This design was run with modified .lib files in place of the original ASAP7 PDK's. Gate delays, capacitances and power were changed (see the excerpt below), so these are not the results of the original ASAP7. The PDK's .lef, .gds and wire RC files are unchanged.

===== src/rtl/seq_mul_div_unit.sv =====
// seq_mul_div_unit: serial-load sequential multiply / restoring divide,
// signed or unsigned, with remainder, divide-by-zero and overflow flags.
//
// Ports:
//   clk, reset (async, active-low)
//   load/Data  : first load -> A, second load -> B (stored = 1)
//   start      : begin op (0 mul, 1 div) with sign (0 unsigned, 1 signed)
//   Result     : mul = product, div = {remainder, quotient}
//   ready/busy : result valid / operation in progress
//   div_by_zero, overflow : flags of the last operation
module seq_mul_div_unit #(
  parameter int WORD_LENGTH = 9
) (
  input  logic                       clk,
  input  logic                       reset,
  input  logic                       load,
  input  logic                       start,
  input  logic                       op,
  input  logic                       sign,
  input  logic [WORD_LENGTH-1:0]     Data,
  output logic                       ready,
  output logic                       busy,
  output logic [2*WORD_LENGTH-1:0]   Result,
  output logic                       stored,
  output logic                       div_by_zero,
  output logic                       overflow
);

  localparam int W = WORD_LENGTH;
  localparam logic [W-1:0] LAST = W'(W - 1);
  localparam logic [W-1:0] MIN = {1'b1, {(W-1){1'b0}}};

  typedef enum logic [1:0] {IDLE, CALC, FIX, DONE} state_t;

  state_t state, state_nx;

  logic [W-1:0]   a, b;
  logic           have_a;
  logic [W-1:0]   mag_a, mag_b;
  logic [W-1:0]   iter;
  logic           op_r;
  logic           neg_q, neg_r;
  logic           dz_r, ovf_r;
  logic [2*W-1:0] acc;

  logic           idle_ok, load_acc, start_acc, last;
  logic [W-1:0]   ma_in, mb_in;
  logic [W:0]     madd, shl;
  logic [W+1:0]   diff;
  logic [2*W-1:0] acc_mul, acc_div;
  logic [2*W-1:0] p_fix, fix_res;
  logic [W-1:0]   q_fix, r_fix;

  assign idle_ok   = (state == IDLE) || (state == DONE);
  assign load_acc  = load && idle_ok;
  assign start_acc = start && idle_ok && stored && !load;
  assign last      = (iter == LAST);
  assign busy      = (state == CALC) || (state == FIX);

  assign ma_in = (sign && a[W-1]) ? -a : a;
  assign mb_in = (sign && b[W-1]) ? -b : b;

  // Shift-add: low half holds the multiplier, consumed LSB first.
  assign madd    = {1'b0, acc[2*W-1:W]}
                 + (acc[0] ? {1'b0, mag_a} : {(W+1){1'b0}});
  assign acc_mul = {madd, acc[W-1:1]};

  // Restoring divide: high half is the partial remainder, low half
  // shifts dividend bits out and quotient bits in.
  assign shl     = {acc[2*W-1:W], acc[W-1]};
  assign diff    = {1'b0, shl} - {2'b00, mag_b};
  assign acc_div = {diff[W+1] ? shl[W-1:0] : diff[W-1:0],
                    acc[W-2:0], ~diff[W+1]};

  assign p_fix = neg_q ? -acc : acc;
  assign q_fix = neg_q ? -acc[W-1:0] : acc[W-1:0];
  assign r_fix = neg_r ? -acc[2*W-1:W] : acc[2*W-1:W];

  always_comb begin
    fix_res = p_fix;
    if (dz_r)
      fix_res = '1;
    else if (op_r)
      fix_res = {r_fix, q_fix};
  end

  always_ff @(posedge clk or negedge reset) begin
    if (!reset)
      state <= IDLE;
    else
      state <= state_nx;
  end

  // A divide by zero spends one cycle in CALC without iterating.
  always_comb begin
    state_nx = state;
    unique case (state)
      IDLE, DONE: begin
        if (load_acc)
          state_nx = IDLE;
        else if (start_acc)
          state_nx = CALC;
      end
      CALC: if (dz_r || last) state_nx = FIX;
      FIX:  state_nx = DONE;
      default: state_nx = IDLE;
    endcase
  end

  always_ff @(posedge clk or negedge reset) begin
    if (!reset) begin
      a           <= '0;
      b           <= '0;
      have_a      <= 1'b0;
      stored      <= 1'b0;
      mag_a       <= '0;
      mag_b       <= '0;
      iter        <= '0;
      op_r        <= 1'b0;
      neg_q       <= 1'b0;
      neg_r       <= 1'b0;
      dz_r        <= 1'b0;
      ovf_r       <= 1'b0;
      acc         <= '0;
      Result      <= '0;
      ready       <= 1'b0;
      div_by_zero <= 1'b0;
      overflow    <= 1'b0;
    end else if (load_acc) begin
      if (!have_a || stored) begin
        a      <= Data;
        have_a <= 1'b1;
        stored <= 1'b0;
      end else begin
        b      <= Data;
        stored <= 1'b1;
      end
      ready       <= 1'b0;
      div_by_zero <= 1'b0;
      overflow    <= 1'b0;
    end else if (start_acc) begin
      op_r        <= op;
      neg_q       <= sign && (a[W-1] ^ b[W-1]);
      neg_r       <= sign && a[W-1];
      mag_a       <= ma_in;
      mag_b       <= mb_in;
      acc         <= op ? {{W{1'b0}}, ma_in}
                        : {{W{1'b0}}, mb_in};
      dz_r        <= op && (b == '0);
      ovf_r       <= op && sign && (a == MIN) && (b == '1);
      iter        <= '0;
      ready       <= 1'b0;
      div_by_zero <= 1'b0;
      overflow    <= 1'b0;
    end else begin
      unique case (state)
        CALC: begin
          iter <= iter + 1'b1;
          acc  <= op_r ? acc_div : acc_mul;
        end
        FIX: begin
          Result      <= fix_res;
          ready       <= 1'b1;
          div_by_zero <= dz_r;
          overflow    <= ovf_r;
        end
        default: ;
      endcase
    end
  end

endmodule


===== config.mk =====
export PLATFORM = asap7
export DESIGN_NAME = seq_mul_div_unit
export DESIGN_NICKNAME = d
export VERILOG_FILES = /design/src/rtl/seq_mul_div_unit.sv
export SDC_FILE = /design/constraint.sdc
export NUM_CORES = 1
export LEC_CHECK = 0
export ABC_AREA = 1
export BUFFER_PORTS_ARGS = -buffer_cell BUFx2_ASAP7_75t_R
export CORE_ASPECT_RATIO = 1.5
export CORE_MARGIN = 1.2
export CORE_UTILIZATION = 67
export CORNER = WC
export CTS_BUF_LIST = BUFx4_ASAP7_75t_R BUFx8_ASAP7_75t_R BUFx16f_ASAP7_75t_R
export DETAILED_ROUTE_END_ITERATION = 10
export PLACE_DENSITY = 0.95
export SLEW_MARGIN = 20
export SYNTH_ARGS = -nofsm -noshare
export SYNTH_HDL_FRONTEND = slang
export SYNTH_SLANG_ARGS = --single-unit
export TNS_END_PERCENT = 20
export WC_NLDM_LIB_FILES = /design/modified/asap7sc7p5t_AO_RVT_SS_nldm_211120.lib /design/modified/asap7sc7p5t_INVBUF_RVT_SS_nldm_220122.lib /design/modified/asap7sc7p5t_OA_RVT_SS_nldm_211120.lib /design/modified/asap7sc7p5t_SIMPLE_RVT_SS_nldm_211120.lib /design/modified/asap7sc7p5t_SEQ_RVT_SS_nldm_220123.lib

===== constraint.sdc =====
# times in ps, capacitances in fF
create_clock -name clk -period 730 [get_ports clk]
set_input_delay 146 -clock clk [delete_from_list [all_inputs] [get_ports clk]]
set_output_delay 146 -clock clk [all_outputs]
set_load 3 [all_outputs]

===== asap7_excerpts/config.mk =====
# Some lines of asap7/config.mk
# The design's config.mk overrides what is set with ?=.
export DONT_USE_CELLS          = *x1p*_ASAP7* *xp*_ASAP7*
export DONT_USE_CELLS          += SDF* ICG*
export PLACE_DENSITY ?= 0.60
export MIN_ROUTING_LAYER       ?= M2
export MIN_CLK_ROUTING_LAYER   ?= M4
export MAX_ROUTING_LAYER       ?= M7

===== asap7_excerpts/tech.lef =====
# Some lines of asap7/lef/asap7_tech_1x_201209.lef
LAYER M1
  TYPE ROUTING ;
  DIRECTION VERTICAL ;
  PITCH 0.036 ;
  WIDTH 0.018 ;
END M1
LAYER M2
  TYPE ROUTING ;
  DIRECTION HORIZONTAL ;
  WIDTH 0.018 ;
  PITCH 0.045 0.036 ;
END M2
LAYER M3
  TYPE ROUTING ;
  DIRECTION VERTICAL ;
  PITCH 0.036 ;
  WIDTH 0.018 ;
END M3
LAYER M4
  TYPE ROUTING ;
  DIRECTION HORIZONTAL ;
  PITCH 0.048 ;
  WIDTH 0.024 ;
END M4
LAYER M5
  TYPE ROUTING ;
  DIRECTION VERTICAL ;
  PITCH 0.048 ;
  WIDTH 0.024 ;
END M5
LAYER M6
  TYPE ROUTING ;
  DIRECTION HORIZONTAL ;
  PITCH 0.064 ;
  WIDTH 0.032 ;
END M6
LAYER M7
  TYPE ROUTING ;
  DIRECTION VERTICAL ;
  PITCH 0.064 ;
  WIDTH 0.032 ;
  TYPE ROUTING ;
  DIRECTION VERTICAL ;
END M7
# Some lines of asap7/lef/asap7sc7p5t_28_R_1x_220121a.lef
SITE asap7sc7p5t
  CLASS CORE ;
  SIZE 0.054 BY 0.270 ;
END asap7sc7p5t

===== asap7_excerpts/setRC.tcl =====
# Some lines of asap7/setRC.tcl
# kohm/um and fF/um, for estimates until the routed wires are extracted.
set_layer_rc -layer M2 -resistance 4.62311E-02 -capacitance 1.84542E-01
set_layer_rc -layer M3 -resistance 3.63251E-02 -capacitance 1.53955E-01
set_layer_rc -layer M4 -resistance 2.03083E-02 -capacitance 1.89434E-01
set_layer_rc -layer M5 -resistance 1.93005E-02 -capacitance 1.71593E-01
set_layer_rc -layer M6 -resistance 1.18619E-02 -capacitance 1.76146E-01
set_layer_rc -layer M7 -resistance 1.25311E-02 -capacitance 1.47030E-01
set_wire_rc -signal -resistance 3.23151E-02 -capacitance 1.73323E-01
set_wire_rc -clock -resistance 5.13971E-02 -capacitance 1.44549E-01

===== asap7_excerpts/modified/cells.lib =====
/* modified .lib (not the original values) */
/* Excerpt of the modified library that the flow read. It holds, for a selection of cell families,
   the type with the most instances after synthesis of the first run. It also covers part of the
   worst setup path after layout of the first run. Some of that path's arcs have their delay table,
   with only the index points near the path's slews and loads. Where several tables fit an arc's
   edges, the slowest sets its delay; tables that set no delay on this path are left out. Further
   tables are examples, with their first few index points only. Units and nominal conditions, the
   same in each file, are given once. Other cells, attributes and tables are omitted. */
/* /design/modified/asap7sc7p5t_AO_RVT_SS_nldm_211120.lib (modified) */
library (asap7sc7p5t_AO_RVT_SS_nldm_211120) {
  delay_model : table_lookup;
  capacitive_load_unit (1,ff);
  leakage_power_unit : "1pW";
  time_unit : "1ps";
  voltage_unit : "1V";
  nom_voltage : 0.63;
  lu_table_template (delay_template_7x7_x1) {
    variable_1 : input_net_transition;
    variable_2 : total_output_net_capacitance;
  }
  cell (AO21x1_ASAP7_75t_R) {
    area : 0.08748;
    leakage_power () {
      value : 1659.39;
    }
    pin (Y) {
      direction : output;
      function : "(A1 * A2) + (B)";
    }
    pin (A1) {
      direction : input;
      capacitance : 0.617407;
      rise_capacitance : 0.617407;
      fall_capacitance : 0.608472;
    }
    pin (A2) {
      direction : input;
      capacitance : 0.633902;
      rise_capacitance : 0.633617;
      fall_capacitance : 0.633902;
    }
    pin (B) {
      direction : input;
      capacitance : 0.634969;
      rise_capacitance : 0.630409;
      fall_capacitance : 0.634969;
    }
  }
  cell (AOI21x1_ASAP7_75t_R) {
    area : 0.11664;
    pin (Y) {
      direction : output;
      function : "(!A1 * !B) + (!A2 * !B)";
      timing () {
        related_pin : "B";
        timing_sense : negative_unate;
        timing_type : combinational;
        when : "(A1 * !A2)";
        cell_rise (delay_template_7x7_x1) {
          index_1 ("10, 20, 40, 80");
          index_2 ("0.36, 0.72, 1.44");
          values ( \
            "10.2449, 12.0343, 15.5044", \
            "12.4585, 14.2198, 17.6588", \
            "15.6296, 17.9543, 22.1607", \
            "19.5534, 22.7038, 28.2481" \
          );
        }
      }
    }
    pin (A1) {
      direction : input;
      capacitance : 1.23534;
      rise_capacitance : 1.22497;
      fall_capacitance : 1.23534;
    }
    pin (A2) {
      direction : input;
      capacitance : 1.06242;
      rise_capacitance : 1.06242;
      fall_capacitance : 1.05972;
    }
    pin (B) {
      direction : input;
      capacitance : 1.27962;
      rise_capacitance : 1.27962;
      fall_capacitance : 1.27709;
    }
  }
}
/* /design/modified/asap7sc7p5t_INVBUF_RVT_SS_nldm_220122.lib (modified) */
library (asap7sc7p5t_INVBUF_RVT_SS_nldm_211120) {
  lu_table_template (delay_template_7x7_x1) {
    variable_1 : input_net_transition;
    variable_2 : total_output_net_capacitance;
  }
  cell (BUFx3_ASAP7_75t_R) {
    area : 0.08748;
    leakage_power () {
      value : 5233.37;
    }
    pin (Y) {
      direction : output;
      function : "A";
      timing () {
        related_pin : "A";
        timing_sense : positive_unate;
        timing_type : combinational;
        cell_rise (delay_template_7x7_x1) {
          index_1 ("5, 10");
          index_2 ("1.44, 2.88");
          values ( \
            "15.5609, 18.2789", \
            "16.8371, 19.5435" \
          );
        }
      }
    }
    pin (A) {
      direction : input;
      capacitance : 0.728757;
      rise_capacitance : 0.728693;
      fall_capacitance : 0.728757;
    }
  }
  cell (INVx1_ASAP7_75t_R) {
    area : 0.04374;
    leakage_power () {
      value : 1180.95;
    }
    pin (Y) {
      direction : output;
      function : "!A";
      timing () {
        related_pin : "A";
        timing_sense : negative_unate;
        timing_type : combinational;
        cell_rise (delay_template_7x7_x1) {
          index_1 ("20, 40, 80");
          index_2 ("5.76, 11.52, 23.04, 46.08");
          values ( \
            "43.4101, 76.882, 143.886, 277.575", \
            "50.3656, 83.7357, 150.495, 284.28", \
            "64.19, 97.6639, 164.212, 297.727" \
          );
        }
      }
    }
    pin (A) {
      direction : input;
      capacitance : 0.613492;
      rise_capacitance : 0.613492;
      fall_capacitance : 0.612799;
    }
  }
  cell (INVx2_ASAP7_75t_R) {
    area : 0.05832;
    pin (Y) {
      direction : output;
      function : "!A";
      timing () {
        related_pin : "A";
        timing_sense : negative_unate;
        timing_type : combinational;
        cell_rise (delay_template_7x7_x1) {
          index_1 ("20, 40, 80, 160");
          index_2 ("1.44, 2.88, 5.76, 11.52, 23.04");
          values ( \
            "13.1313, 17.6437, 26.0885, 42.7927, 76.365", \
            "17.3845, 23.699, 32.9097, 49.5964, 83.1727", \
            "22.9659, 31.7142, 44.6839, 63.6419, 97.0342", \
            "30.0618, 41.9683, 60.0187, 86.7299, 125.048" \
          );
        }
      }
    }
    pin (A) {
      direction : input;
      capacitance : 1.17592;
      rise_capacitance : 1.17592;
      fall_capacitance : 1.17411;
    }
  }
}
/* /design/modified/asap7sc7p5t_OA_RVT_SS_nldm_211120.lib (modified) */
library (asap7sc7p5t_OA_RVT_SS_nldm_211120) {
  lu_table_template (delay_template_7x7_x1) {
    variable_1 : input_net_transition;
    variable_2 : total_output_net_capacitance;
  }
  cell (OAI21x1_ASAP7_75t_R) {
    area : 0.11664;
    leakage_power () {
      value : 2214.68;
    }
    pin (Y) {
      direction : output;
      function : "(!A1 * !A2) + (!B)";
      timing () {
        related_pin : "A1";
        timing_sense : negative_unate;
        timing_type : combinational;
        cell_rise (delay_template_7x7_x1) {
          index_1 ("5, 10, 20");
          index_2 ("0.72, 1.44, 2.88");
          values ( \
            "10.7296, 14.0497, 20.5879", \
            "11.7313, 15.0356, 21.6208", \
            "13.8794, 17.192, 23.7893" \
          );
        }
      }
    }
    pin (A1) {
      direction : input;
      capacitance : 0.956263;
      rise_capacitance : 0.956263;
      fall_capacitance : 0.947186;
    }
    pin (A2) {
      direction : input;
      capacitance : 0.813161;
      rise_capacitance : 0.813161;
      fall_capacitance : 0.811424;
    }
    pin (B) {
      direction : input;
      capacitance : 1.08583;
      rise_capacitance : 1.08498;
      fall_capacitance : 1.08583;
    }
  }
}
/* /design/modified/asap7sc7p5t_SIMPLE_RVT_SS_nldm_211120.lib (modified) */
library (asap7sc7p5t_SIMPLE_RVT_SS_nldm_211120) {
  lu_table_template (delay_template_7x7_x1) {
    variable_1 : input_net_transition;
    variable_2 : total_output_net_capacitance;
  }
  power_lut_template (power_template_7x7_x1) {
    variable_1 : input_transition_time;
    variable_2 : total_output_net_capacitance;
  }
  cell (AND3x1_ASAP7_75t_R) {
    area : 0.08748;
    leakage_power () {
      value : 2065.69;
    }
    pin (Y) {
      direction : output;
      function : "(A * B * C)";
      timing () {
        related_pin : "A";
        timing_sense : positive_unate;
        timing_type : combinational;
        cell_rise (delay_template_7x7_x1) {
          index_1 ("5, 10, 20");
          index_2 ("0.72, 1.44");
          values ( \
            "31.0685, 36.7203", \
            "32.2412, 37.8597", \
            "34.9294, 40.5644" \
          );
        }
      }
    }
    pin (A) {
      direction : input;
      capacitance : 0.576101;
      rise_capacitance : 0.574398;
      fall_capacitance : 0.576101;
    }
    pin (B) {
      direction : input;
      capacitance : 0.53669;
      rise_capacitance : 0.53669;
      fall_capacitance : 0.527083;
    }
    pin (C) {
      direction : input;
      capacitance : 0.53586;
      rise_capacitance : 0.53586;
      fall_capacitance : 0.524397;
    }
  }
  cell (FAx1_ASAP7_75t_R) {
    area : 0.20412;
    leakage_power () {
      value : 5719.4;
    }
    pin (CON) {
      direction : output;
      function : "(!A * !B) + (!A * !CI) + (!B * !CI)";
      timing () {
        related_pin : "A";
        timing_sense : negative_unate;
        timing_type : combinational;
        cell_rise (delay_template_7x7_x1) {
          index_1 ("5, 10, 20");
          index_2 ("0.72, 1.44");
          values ( \
            "19.7364, 26.0503", \
            "20.8893, 27.2224", \
            "22.9257, 29.2813" \
          );
        }
      }
    }
    pin (SN) {
      direction : output;
      function : "(A * B * !CI) + (A * !B * CI) + (!A * B * CI) + (!A * !B * !CI)";
    }
    pin (A) {
      direction : input;
      capacitance : 1.78231;
      rise_capacitance : 1.78231;
      fall_capacitance : 1.77881;
    }
    pin (B) {
      direction : input;
      capacitance : 1.95016;
      rise_capacitance : 1.94908;
      fall_capacitance : 1.95016;
    }
    pin (CI) {
      direction : input;
      capacitance : 1.47987;
      rise_capacitance : 1.47499;
      fall_capacitance : 1.47987;
    }
  }
  cell (NAND2x1_ASAP7_75t_R) {
    area : 0.08748;
    leakage_power () {
      value : 1591.04;
    }
    pin (Y) {
      direction : output;
      function : "(!A) + (!B)";
      internal_power () {
        related_pin : "B";
        rise_power (power_template_7x7_x1) {
          index_1 ("5, 10");
          index_2 ("0.72, 1.44");
          values ( \
            "0.196639, 0.20279", \
            "0.188563, 0.196265" \
          );
        }
      }
    }
    pin (A) {
      direction : input;
      capacitance : 0.943397;
      rise_capacitance : 0.943397;
      fall_capacitance : 0.910268;
    }
    pin (B) {
      direction : input;
      capacitance : 0.942933;
      rise_capacitance : 0.942839;
      fall_capacitance : 0.942933;
    }
  }
  cell (NAND2x2_ASAP7_75t_R) {
    area : 0.1458;
    pin (Y) {
      direction : output;
      function : "(!A) + (!B)";
      timing () {
        related_pin : "A";
        timing_sense : negative_unate;
        timing_type : combinational;
        cell_fall (delay_template_7x7_x1) {
          index_1 ("80, 160");
          index_2 ("2.88, 5.76");
          values ( \
            "19.6239, 25.8453", \
            "25.0372, 33.3057" \
          );
        }
      }
    }
    pin (A) {
      direction : input;
      capacitance : 1.82704;
      rise_capacitance : 1.82704;
      fall_capacitance : 1.76494;
    }
    pin (B) {
      direction : input;
      capacitance : 1.94917;
      rise_capacitance : 1.94917;
      fall_capacitance : 1.94681;
    }
  }
  cell (NOR2x1_ASAP7_75t_R) {
    area : 0.08748;
    leakage_power () {
      value : 1907.07;
    }
    pin (Y) {
      direction : output;
      function : "(!A * !B)";
      internal_power () {
        related_pin : "B";
        rise_power (power_template_7x7_x1) {
          index_1 ("5, 10");
          index_2 ("0.72, 1.44, 2.88");
          values ( \
            "0.325895, 0.330638, 0.333242", \
            "0.317157, 0.322846, 0.327605" \
          );
        }
      }
    }
    pin (A) {
      direction : input;
      capacitance : 0.78037;
      rise_capacitance : 0.757866;
      fall_capacitance : 0.78037;
    }
    pin (B) {
      direction : input;
      capacitance : 0.793193;
      rise_capacitance : 0.793193;
      fall_capacitance : 0.791763;
    }
  }
  cell (NOR2x2_ASAP7_75t_R) {
    area : 0.1458;
    pin (Y) {
      direction : output;
      function : "(!A * !B)";
      timing () {
        related_pin : "A";
        timing_sense : negative_unate;
        timing_type : combinational;
        cell_rise (delay_template_7x7_x1) {
          index_1 ("10, 20, 40, 80");
          index_2 ("5.76, 11.52, 23.04");
          values ( \
            "22.0384, 35.8279, 63.3341", \
            "24.1675, 37.9632, 65.5215", \
            "28.0507, 41.8337, 69.3296", \
            "34.1709, 49.5268, 77.145" \
          );
        }
      }
      timing () {
        related_pin : "B";
        timing_sense : negative_unate;
        timing_type : combinational;
        cell_fall (delay_template_7x7_x1) {
          index_1 ("80, 160");
          index_2 ("11.52, 23.04");
          values ( \
            "47.5988, 68.6812", \
            "65.7985, 91.833" \
          );
        }
      }
    }
    pin (A) {
      direction : input;
      capacitance : 1.50241;
      rise_capacitance : 1.45959;
      fall_capacitance : 1.50241;
    }
    pin (B) {
      direction : input;
      capacitance : 1.59959;
      rise_capacitance : 1.59959;
      fall_capacitance : 1.5975;
    }
  }
  cell (OR4x1_ASAP7_75t_R) {
    area : 0.10206;
    leakage_power () {
      value : 1466.79;
    }
    pin (Y) {
      direction : output;
      function : "(A) + (B) + (C) + (D)";
      timing () {
        related_pin : "A";
        timing_sense : positive_unate;
        timing_type : combinational;
        cell_rise (delay_template_7x7_x1) {
          index_1 ("5, 10");
          index_2 ("0.72, 1.44");
          values ( \
            "19.9132, 24.954", \
            "21.849, 26.8907" \
          );
        }
      }
    }
    pin (A) {
      direction : input;
      capacitance : 0.631546;
      rise_capacitance : 0.631546;
      fall_capacitance : 0.628334;
    }
    pin (B) {
      direction : input;
      capacitance : 0.581263;
      rise_capacitance : 0.573968;
      fall_capacitance : 0.581263;
    }
    pin (C) {
      direction : input;
      capacitance : 0.576672;
      rise_capacitance : 0.56766;
      fall_capacitance : 0.576672;
    }
    pin (D) {
      direction : input;
      capacitance : 0.598438;
      rise_capacitance : 0.587432;
      fall_capacitance : 0.598438;
    }
  }
  cell (TIEHIx1_ASAP7_75t_R) {
    area : 0.04374;
    leakage_power () {
      value : 1.19623;
    }
    pin (H) {
      direction : output;
      function : "1";
    }
  }
  cell (XOR2x2_ASAP7_75t_R) {
    area : 0.16038;
    leakage_power () {
      value : 6089.33;
    }
    pin (Y) {
      direction : output;
      function : "(A * !B) + (!A * B)";
      timing () {
        related_pin : "A";
        timing_sense : positive_unate;
        timing_type : combinational;
        when : "!B";
        cell_rise (delay_template_7x7_x1) {
          index_1 ("5, 10, 20");
          index_2 ("1.44, 2.88");
          values ( \
            "29.4809, 34.93", \
            "30.7808, 36.2183", \
            "33.0202, 38.4574" \
          );
        }
      }
    }
    pin (A) {
      direction : input;
      capacitance : 0.906563;
      rise_capacitance : 0.838352;
      fall_capacitance : 0.906563;
    }
    pin (B) {
      direction : input;
      capacitance : 0.964237;
      rise_capacitance : 0.964237;
      fall_capacitance : 0.955673;
    }
  }
}
/* /design/modified/asap7sc7p5t_SEQ_RVT_SS_nldm_220123.lib (modified) */
library (asap7sc7p5t_SEQ_RVT_SS_nldm_220123) {
  lu_table_template (delay_template_7x7) {
    variable_1 : input_net_transition;
    variable_2 : total_output_net_capacitance;
  }
  power_lut_template (passive_power_template_7x1) {
    variable_1 : input_transition_time;
  }
  cell (DFFASRHQNx1_ASAP7_75t_R) {
    area : 0.37908;
    leakage_power () {
      value : 7368.08;
    }
    pin (QN) {
      direction : output;
      function : "IQN";
      timing () {
        related_pin : "CLK";
        timing_sense : non_unate;
        timing_type : rising_edge;
        cell_fall (delay_template_7x7) {
          index_1 ("10, 20, 40, 80");
          index_2 ("0.72, 1.44");
          values ( \
            "61.6331, 68.6637", \
            "64.4093, 71.4223", \
            "69.5882, 76.6005", \
            "77.85, 84.8895" \
          );
        }
      }
    }
    pin (CLK) {
      direction : input;
      capacitance : 0.455681;
      rise_capacitance : 0.455681;
      fall_capacitance : 0.455066;
      internal_power () {
        when : "(!D * !RESETN * !SETN * !QN)";
        rise_power (passive_power_template_7x1) {
          index_1 ("5, 10, 20");
          values ( \
            "0.282316, 0.280226, 0.276914" \
          );
        }
      }
    }
    pin (D) {
      direction : input;
      capacitance : 0.554202;
      rise_capacitance : 0.554202;
      fall_capacitance : 0.547778;
    }
    pin (RESETN) {
      direction : input;
      capacitance : 0.739226;
      rise_capacitance : 0.739226;
      fall_capacitance : 0.736119;
    }
    pin (SETN) {
      direction : input;
      capacitance : 1.07773;
      rise_capacitance : 1.07773;
      fall_capacitance : 1.0772;
    }
    ff (IQN,IQNN) {
      clear : "!SETN";
      clocked_on : "CLK";
      next_state : "!D";
      preset : "!RESETN";
    }
  }
}

The following results are with the modified .lib, not the original.
---- After elaboration in Yosys (flattened, before gate mapping) ----
Cells that the tools add are included.
storage, ports and cells
  bits in latches ......................... 0
  output and inout port bits .............. 23
  memories kept ........................... 0
  bits in registers ....................... 93
  RAM bits ................................ 0
  ROM bits ................................ 0
  logic and storage cells ................. 96
cells by class
  reductions and logical operators ........ 28
  magnitude comparators ................... 0
  multipliers ............................. 0
  multiplexer cells ....................... 29
  divide/modulo/power cells ............... 0
  equality and inequality tests ........... 8
  bitwise logic cells ..................... 5
  $add $sub $neg .......................... 8
  shift-type cells ........................ 0
operators with widths
  cell                 count
  $mux 18              6
  $mux 9               9
  $neg 9->9            4
  $eq 9x9->1 const B   2
  $neg 18->18          1
  $logic_and 1x1->1    11
  $sub 10x9->11        1
  $add 9x9->10         1
  $mux 1               10
  $reduce_and 2->1     5
  $add 9x1->9 const B  1
  $eq 9x4->1 const B   1
  $logic_not 9->1      1
  $mux 2               3
  $pmux 2 s3           1
  $eq 2x2->1 const B   2
  $logic_or 1x1->1     4
  $not 1->1            4
  $ne 3x3->1 const B   1
  $reduce_and 3->1     1
  $reduce_bool 3->1    1
  $eq 2x1->1 const B   1
  $logic_not 1->1      2
  $logic_not 2->1      1
  other kinds (4)      4

---- Longest topological paths before layout ----
Gate-level depths: netlist of the first run.
  depth after elaboration ................. 8
  depth in mapped cells ................... 12
  mapped depth without buffers ............ 12

---- Worst setup path after synthesis of the first run ----
OpenSTA, ideal clock, no wires.
  path type ............................... register to register
  start ................................... reg acc[8]
  end ..................................... reg acc[9]
  period minus slack after synthesis ...... 385.4 ps
  stages on the path, launching flop included .. 12
  setup slack ............................. 344.6 ps
  required time ........................... 704.0 ps
  buffers on the path ..................... 0
  arrival ................................. 359.4 ps
  path through ............................ DFFASRHQNx1 INVx1 NOR2x1 FAx1 OAI21x1 AOI21x1 AOI21x1 OAI21x1 NAND2x1 NAND2x1 AOI21x1 OAI21x1
between the ends
  cells in the longest elaborated chain, start to end .. 5
RTL lines
  element                 RTL line  source
  from (decl)             44        logic [2*W-1:0] acc;
  from (signal assigned)  147       acc <= op ? {{W{1'b0}}, ma_in}
  from (signal assigned)  159       acc <= op_r ? acc_div : acc_mul;
  $sub 10x9->11           71        assign diff = {1'b0, shl} - {2'b00, mag_b};
  $mux 9 (*)              72        assign acc_div = {diff[W+1] ? shl[W-1:0] : diff[W-1:0],
  $mux 18 (*)             159
  $mux 18 (*)             156       unique case (state)
  $mux 18 (*)             141       end else if (start_acc) begin
Mark *: on every way between the ends. The rest lies on a longest branch, timed or not. The select of a mux whose other input is x is not followed.
A chain may end at the register's enable or synchronous reset.

---- Worst setup path after layout of the first run ----
  start ................................... reg state[0]
  end ..................................... reg acc[8]
between the ends
  cells in the longest elaborated chain, start to end .. 7
  elaborated cells on any way between the ends .. 12
  classes of those cells .................. eq/ne: 2; mux: 1; bitwise: 1; reduce/logical: 8
RTL lines
  element                                               RTL line  source
  from (decl)                                           35        state_t state, state_nx;
  from (signal assigned)                                91        state <= state_nx;
  $eq 2x2->1 / $logic_not 2->1 (equally long branches)  54        assign idle_ok = (state == IDLE) || (state == DONE);
  $logic_or 1x1->1                                      54
  $logic_and 1x1->1 (3 in a row)                        56        assign start_acc = start && idle_ok && stored && !load;
  $reduce_bool 2->1 (no line)                           -
  $reduce_and 2->1 (no line)                            -
Parallel ways exist; a longest one is shown, timed or not.

---- The excerpt's cells in the synthesized netlist of the first run ----
instances and area
  library cell      count  area (um^2)
  NOR2x1            117    10.235
  INVx1             115    5.030
  NAND2x1           114    9.973
  DFFASRHQNx1       93     35.254
  OAI21x1           69     8.048
  AO21x1            67     5.861
  AOI21x1           37     4.316
  XOR2x2            18     2.887
  AND3x1            12     1.050
  BUFx3             12     1.050
  INVx2             11     0.642
  NOR2x2            5      0.729
  NAND2x2           4      0.583
  OR4x1             3      0.306
  FAx1              1      0.204
  TIEHIx1           1      0.044
  other types (24)  126    15.047
  all cells         805    101.258

---- Slew, load and delay along the final worst setup path of the first run ----
Loads are pin plus wire capacitance. Wire resistance can move a delay away from a plain table lookup.
launch
  path type ............................... register to register
  launch clock arrival .................... 71.5 ps
arcs
  library cell  timing arc  edge in and out  wire delay to the input (ps)  input slew (ps)  fanout  load capacitance (fF)  arc delay (ps)
  DFFASRHQNx1   CLK -> QN   rise -> fall     0.0                           35.7             1       1.21                   73.3
  INVx2         A -> Y      fall -> rise     0.1                           31.0             3       2.96                   21.1
  NOR2x1        B -> Y      rise -> fall     0.1                           25.9             12      10.04                  46.0
  INVx2         A -> Y      fall -> rise     1.6                           88.6             14      18.15                  84.6
  NAND2x2       A -> Y      rise -> fall     1.5                           133.7            4       4.74                   28.0
  NOR2x2        A -> Y      fall -> rise     0.3                           32.2             23      22.49                  64.3
  NOR2x2        B -> Y      rise -> fall     4.6                           132.1            12      12.76                  61.1
  INVx1         A -> Y      fall -> rise     0.3                           72.0             11      11.86                  95.9
  NOR2x1        B -> Y      rise -> fall     2.4                           167.5            1       1.40                   36.5
  AOI21x1       B -> Y      fall -> rise     0.1                           37.7             1       1.37                   21.2
at the end point
  arrival ................................. 614.6 ps
  required time ........................... 779.5 ps
  setup slack ............................. 164.8 ps

The following results are with the modified .lib, not the original.
==> impl_metrics.py, run 1 <==
metrics = {
    "outcome": {
        "status": "completed",
    },
    "sta": {
        "slew_headroom_pct": 26.1,
        "period_minus_slack_ps": 565,
        "fin_skew_ps": 7.16,
        "period_share_pct": 77.4,
        "hold_ws_ps": 58.8,
        "setup_tns_ps": 0,
        "worstMarginPinSlew_ps": 236,
        "slew_viol_final": 0,
        "rsz0062_at_grt": "false",
        "fmax_mhz": 1770,
        "hold_viol_final": 0,
        "finalSetupViolCount": 0,
    },
    "yosys": {
        "synth-compound-area-share_pct": 26.2,
        "synth_area_leaders": "DFFASRHQNx1 35%, NOR2x1 10%, NAND2x1 9.8%",
        "ys_types": 40,
        "synthSimpleGateAreaFrac_pct": 26.9,
        "synthDominantCellAreaShare_pct": 34.8,
        "yosysSeqAreaShare_pct": 34.8,
        "synthFlopType": "DFFASRHQNx1",
        "async_reset_ff_share_pct": 100,
        "ys_ff_latch": 93,
        "synth_comb_area_leader": "simple AND/OR/NAND/NOR gates",
        "synth_xor_area_share_pct": 3.64,
        "yosys.area.top_type": "DFFASRHQNx1",
        "synth_commonest_cells": "117 x NOR2x1, 115 x INVx1, 114 x NAND2x1",
        "syn_area_per_cell_um2": 0.126,
        "synthAdderAreaFrac_pct": 0.331,
        "synth_cells": 805,
        "ys_warn_count": 1,
        "syn_area_um2": 101,
        "yosysMostFrequentCell": "NOR2x1",
    },
    "clocking": {
        "tritoncts": "built",
        "cts_buffer_depth": 2,
        "postCtsResizedCells": 0,
        "numCtsBuffers": 9,
        "ctsHoldBuffers": 0,
        "clkTransAtPathRegs_ps": 36,
        "clkLatencyLatePin_ps": 71,
        "cts_root_buf": "BUFx4",
        "cts_setup_buffers": 0,
        "cts_sinks": 93,
        "cts-htree-levels": 3,
    },
    "global_route": {
        "grt_util_m3_pct": 27.8,
        "grt.busiest_layer": "M3",
        "track_usage_pct": 11.5,
        "use_m4_pct": 1.88,
        "grt_pass1_wl_um": 3220,
        "grt_max_degree": 67,
        "grt_pass1_vias": 6756,
        "grtUsagem2_pct": 21.7,
        "grt-ovfl-total": 0,
    },
    "layout": {
        "n_fill_cell": 717,
        "fin_cells": 1040,
        "regArea_um2": 35.3,
        "final_nets": 941,
        "synthToLayoutAreaGrowth_pct": 10.5,
        "multi_input_comb_area_um2": 57.8,
        "finish.utilization_pct": 75.4,
        "design_area_um2": 112,
        "drive_gt1_share_pct": 18.2,
        "num_antenna_cells": 0,
    },
    "placement": {
        "dp.cells": 1022,
        "dpl.hpwl_um": 1600,
        "port-buffer-count": 37,
        "placed_cell_area_um2": 109,
        "gp_congestion": 0.605,
    },
    "detailed_routing": {
        "vias": 7120,
        "wl_per_cell_um": 1.93,
        "drt-pass1-iter-count": 3,
        "route.final.wire_length_um": 2010,
        "drt_iter0_drc": 149,
        "viasPerCell": 6.85,
        "drc_errors": 0,
        "drtAntennaViolNets": 0,
    },
    "floorplanning": {
        "die_w_um": 12.4,
        "start_util_pct": 68.3,
        "die_h_um": 17.5,
        "ioPinCount": 38,
        "row_count": 55,
        "core_um2": 148,
        "die-area_um2": 217,
    },
    "critical_path": {
        "start_kind": "flip-flop",
        "path_class": "reg2reg",
        "crit_chain": "INVx2 > NOR2x1 > INVx2 > NAND2x2 > NOR2x2 > NOR2x2 > INVx1 > NOR2x1 > AOI21x1",
        "max_stage_delay_ps": 96,
        "cp_num_buf_inv": 3,
        "crit_required_ps": 779,
        "cp_max_fo": 23,
        "end_kind": "flip-flop",
        "cp_slowest_cell": "INVx1",
        "crit_family": "simple AND/OR/NAND/NOR gates",
        "arrival_ps": 615,
    },
    "min_path": {
        "hold_class": "reg2reg",
    },
    "pwr": {
        "power.density_nw_per_um2": 10500,
        "ir_worst_vdd_mv": 4.15,
        "p_leak_uw": 1.46,
    },
    "job": {
        "cap_violations": 0,
    },
}
-- final timing paths --
path / slack (ps) / depth (start not counted) / from / to
min in group asynchronous: 70 / 1 / reset / Result[13]
max reg2reg: 165 / 9 / state[0] / acc[8]
min reg2reg: 59 / 1 / div_by_zero / div_by_zero
max in group asynchronous: 480 / 4 / reset / a[4]
max: 165 / 9 / state[0] / acc[8]
min: 59 / 1 / div_by_zero / div_by_zero
-- stage by stage --
step / power [µW] / setup WS, ps
4_1_cts: 1170 / 179
6_report: 1170 / 165
2_1_floorplan: 991 / 345
5_1_grt: 1210 / 144
3_3_place_gp: 1060 / 194
3_5_place_dp: 1070 / 184
-- worst register-to-register path, stage by stage, from the launching register on --
cell         delay [ps]
DFFASRHQNx1          73
INVx2                21
NOR2x1               46
INVx2                86
NAND2x2              30
NOR2x2               65
NOR2x2               66
INVx1                96
NOR2x1               39
AOI21x1              21
-- sequential cells by signal, indices dropped and copies added, names as in the netlist, 2 cells and up --
| name | cells |
|---|---|
| mag_a | 9 |
| a | 9 |
| iter | 9 |
| Result | 18 |
| b | 9 |
| acc | 18 |
| state | 2 |
| mag_b | 9 |
-- kinds of logic after synthesis --
kind of cell               count (synthesis)
xor gates and xnor gates                  23
AOI/OAI and AO/OA                        241
and+or+nand+nor                          290
buffers and inverters                    155
other                                      1
DFF                                       93
adders and majority gates                  2
-- layout by cell type, fill, tap and decap left out, types with 4 or more instances in the layout --
| cell | instances |
|---|---|
| INVx1 | 115 |
| AO21x1 | 67 |
| BUFx2 | 41 |
| AOI21x1 | 37 |
| NOR3x1 | 6 |
| NAND2x2 | 4 |
| XNOR2x2 | 5 |
| NOR2x2 | 5 |
| OA22x2 | 9 |
| NAND3x1 | 10 |
| NAND2x1 | 114 |
| OA21x2 | 34 |
| BUFx4 | 9 |
| NOR2x1 | 117 |
| AND2x2 | 9 |
| INVx2 | 12 |
| XOR2x2 | 18 |
| AND3x1 | 12 |
| INVx4 | 5 |
| OAI22x1 | 7 |
| TIEHIx1 | 93 |
| OA211x2 | 4 |
| DFFASRHQNx1 | 93 |
| AOI22x1 | 7 |
| OAI21x1 | 69 |
-- layer usage --
layer / wire length [µm] / vias up
M2: 577 / 3865
M4: 162 / 63
M3: 1180 / 466
M5: 91 / 0
M7: 0 / -
M1: - / 2726
M6: 0 / 0
-- area by class of cell --
cell class              instances  share of cell area [%]
multi-input cells             556                    51.7
flip-flops and latches         93                    31.5
inverters                     128                    5.22
tie cells                      93                    3.64
repair buffers                 44                    3.27
well taps                     110                    2.87
clock buffers                  10                    1.11
clock inverters                 6                   0.730
-- report_power, final --
group	internal [µW]	switching, µW	total (µW)
Clock	49.9	46.6	96.6
Sequential	265	77.3	343
Combinational	343	390	734
Power figures use the tool's default switching activity.
==> inputs of run 2 (changes only) <==
--- a/config.mk
+++ b/config.mk
@@ -9,11 +9,11 @@
 export BUFFER_PORTS_ARGS = -buffer_cell BUFx2_ASAP7_75t_R
 export CORE_ASPECT_RATIO = 1.5
 export CORE_MARGIN = 1.2
-export CORE_UTILIZATION = 67
+export CORE_UTILIZATION = 56
 export CORNER = WC
 export CTS_BUF_LIST = BUFx4_ASAP7_75t_R BUFx8_ASAP7_75t_R BUFx16f_ASAP7_75t_R
 export DETAILED_ROUTE_END_ITERATION = 10
-export PLACE_DENSITY = 0.95
+export PLACE_DENSITY = 0.89
 export SLEW_MARGIN = 20
 export SYNTH_ARGS = -nofsm -noshare
 export SYNTH_HDL_FRONTEND = slang
==> constraint.sdc (replaced) <==
# times in ps, capacitances in fF
create_clock -name clk -period 510 [get_ports clk]
set_input_delay 102 -clock clk [delete_from_list [all_inputs] [get_ports clk]]
set_output_delay 102 -clock clk [all_outputs]
set_load 3 [all_outputs]
The following results are with the modified .lib, not the original.
==> impl_metrics.py, run 2 (synthesis gave the netlist of run 1 again) <==
metrics = {
    "placement": {
        "dp.cells": 1043,
        "port-buffer-count": 37,
        "dpl.hpwl_um": 1600,
        "gp_congestion": 0.601,
    },
    "detailed_routing": {
        "drt_iter0_drc": 133,
        "viasPerCell": 6.70,
        "drtAntennaViolNets": 0,
        "vias": 7093,
        "drc_errors": 0,
        "route.final.wire_length_um": 1980,
        "wl_per_cell_um": 1.87,
        "drt-pass1-iter-count": 4,
    },
    "sta": {
        "setup_tns_ps": 0,
        "finalSetupViolCount": 0,
        "slew_viol_final": 0,
        "slew_headroom_pct": 29.0,
        "rsz0062_at_grt": "false",
        "fin_skew_ps": 6.14,
        "fmax_mhz": 2330,
        "hold_viol_final": 0,
        "worstMarginPinSlew_ps": 227,
        "period_minus_slack_ps": 430,
        "period_share_pct": 84.3,
    },
    "clocking": {
        "clkLatencyLatePin_ps": 71,
        "clkTransAtPathRegs_ps": 36,
        "numCtsBuffers": 9,
        "postCtsResizedCells": 0,
        "tritoncts": "built",
        "cts_root_buf": "BUFx4",
        "cts_buffer_depth": 2,
        "cts-htree-levels": 3,
        "ctsHoldBuffers": 0,
        "cts_setup_buffers": 0,
        "cts_sinks": 93,
    },
    "global_route": {
        "grt_pass1_wl_um": 3260,
        "grt_max_degree": 61,
        "grt_pass1_vias": 6740,
        "grt-ovfl-total": 0,
        "track_usage_pct": 9.74,
    },
    "floorplanning": {
        "die_h_um": 18.9,
        "core_um2": 177,
        "die-area_um2": 252,
        "start_util_pct": 57.3,
        "die_w_um": 13.4,
        "ioPinCount": 38,
        "row_count": 60,
    },
    "critical_path": {
        "path_class": "reg2reg",
        "cp_max_fo": 8,
        "end_kind": "flip-flop",
        "arrival_ps": 478,
        "start_kind": "flip-flop",
        "crit_required_ps": 558,
    },
    "layout": {
        "synthToLayoutAreaGrowth_pct": 11.2,
        "final_common_cell": "NOR2x1",
        "multi_input_comb_area_um2": 57.8,
        "num_antenna_cells": 0,
        "final_nets": 950,
        "regArea_um2": 35.3,
        "drive_gt1_share_pct": 19.0,
        "top_regs": "Result x18, acc x18",
        "fin_cells": 1059,
        "layout_common_cells": "117 x NOR2x1, 115 x INVx1, 114 x NAND2x1",
        "n_fill_cell": 899,
    },
    "pwr": {
        "ir_worst_vdd_mv": 7.84,
        "p_leak_uw": 1.47,
        "power.density_nw_per_um2": 15000,
    },
    "min_path": {
        "hold_class": "in2reg",
    },
    "outcome": {
        "status": "completed",
    },
    "job": {
        "cap_violations": 0,
    },
}
-- run 2: metrics by stage --
stage	power (µW)	hold WS (ps)	cell area (µm²)	setup slack (ps)	utilization (%)
detailed placement	1550	59.4	110	93.7	62.5
floorplan	1420	56.0	105	125	-
global route	1750	46.2	113	67.7	63.7
global placement	1530	58.5	110	100	62.5
CTS	1690	48.5	113	87.2	63.7
finish	1690	49.2	113	80.1	63.7
-- run 2: routing by layer --
| layer | global-route usage, % | routed length [µm] | vias to the layer above |
|---|---|---|---|
| M3 | 23.7 | 1180 | 370 |
| M1 | - | - | 2744 |
| M7 | 0 | 0 | - |
| M2 | 19.2 | 611 | 3931 |
| M5 | 2.39 | 52 | 0 |
| M4 | 1.18 | 145 | 48 |
| M6 | 0 | 0 | 0 |
-- run 2: area by class of cell --
class	count	share of cell area, %
Tap cell	120	3.11
Sequential cell	93	31.3
Clock inverter	6	0.803
Multi-Input combinational cell	556	51.3
Clock buffer	10	1.10
Inverter	128	5.19
Tie cell	93	3.61
Timing Repair Buffer	53	3.55
-- run 2: power by group --
part	leakage, µW	switching (µW)	internal (µW)
logic	0.992	562	500
registers	0.417	105	380
clock network	0.0614	69.7	72.9
-- run 2: worst max-delay path, cell delays in order, from the launching register on --
cell and delay, ps:
DFFASRHQNx1 89, INVx1 55, NOR2x1 33, FAx1 46, OAI21x1 28, AOI21x1 31
AOI21x1 20, OAI21x1 44, NAND2x1 18, NAND2x1 14, AOI21x1 12, OAI21x1 14
-- run 2: path summary, 6_finish.rpt --
kind,end,start,cells after the start,slack (ps)
max,acc[9],acc[8],11,80
min,b[2],Data[2],2,49
max reg2reg,acc[9],acc[8],11,80
min reg2reg,overflow,ovf_r,1,59
max in group asynchronous,acc[14],reset,2,315
min in group asynchronous,Result[15],reset,1,60
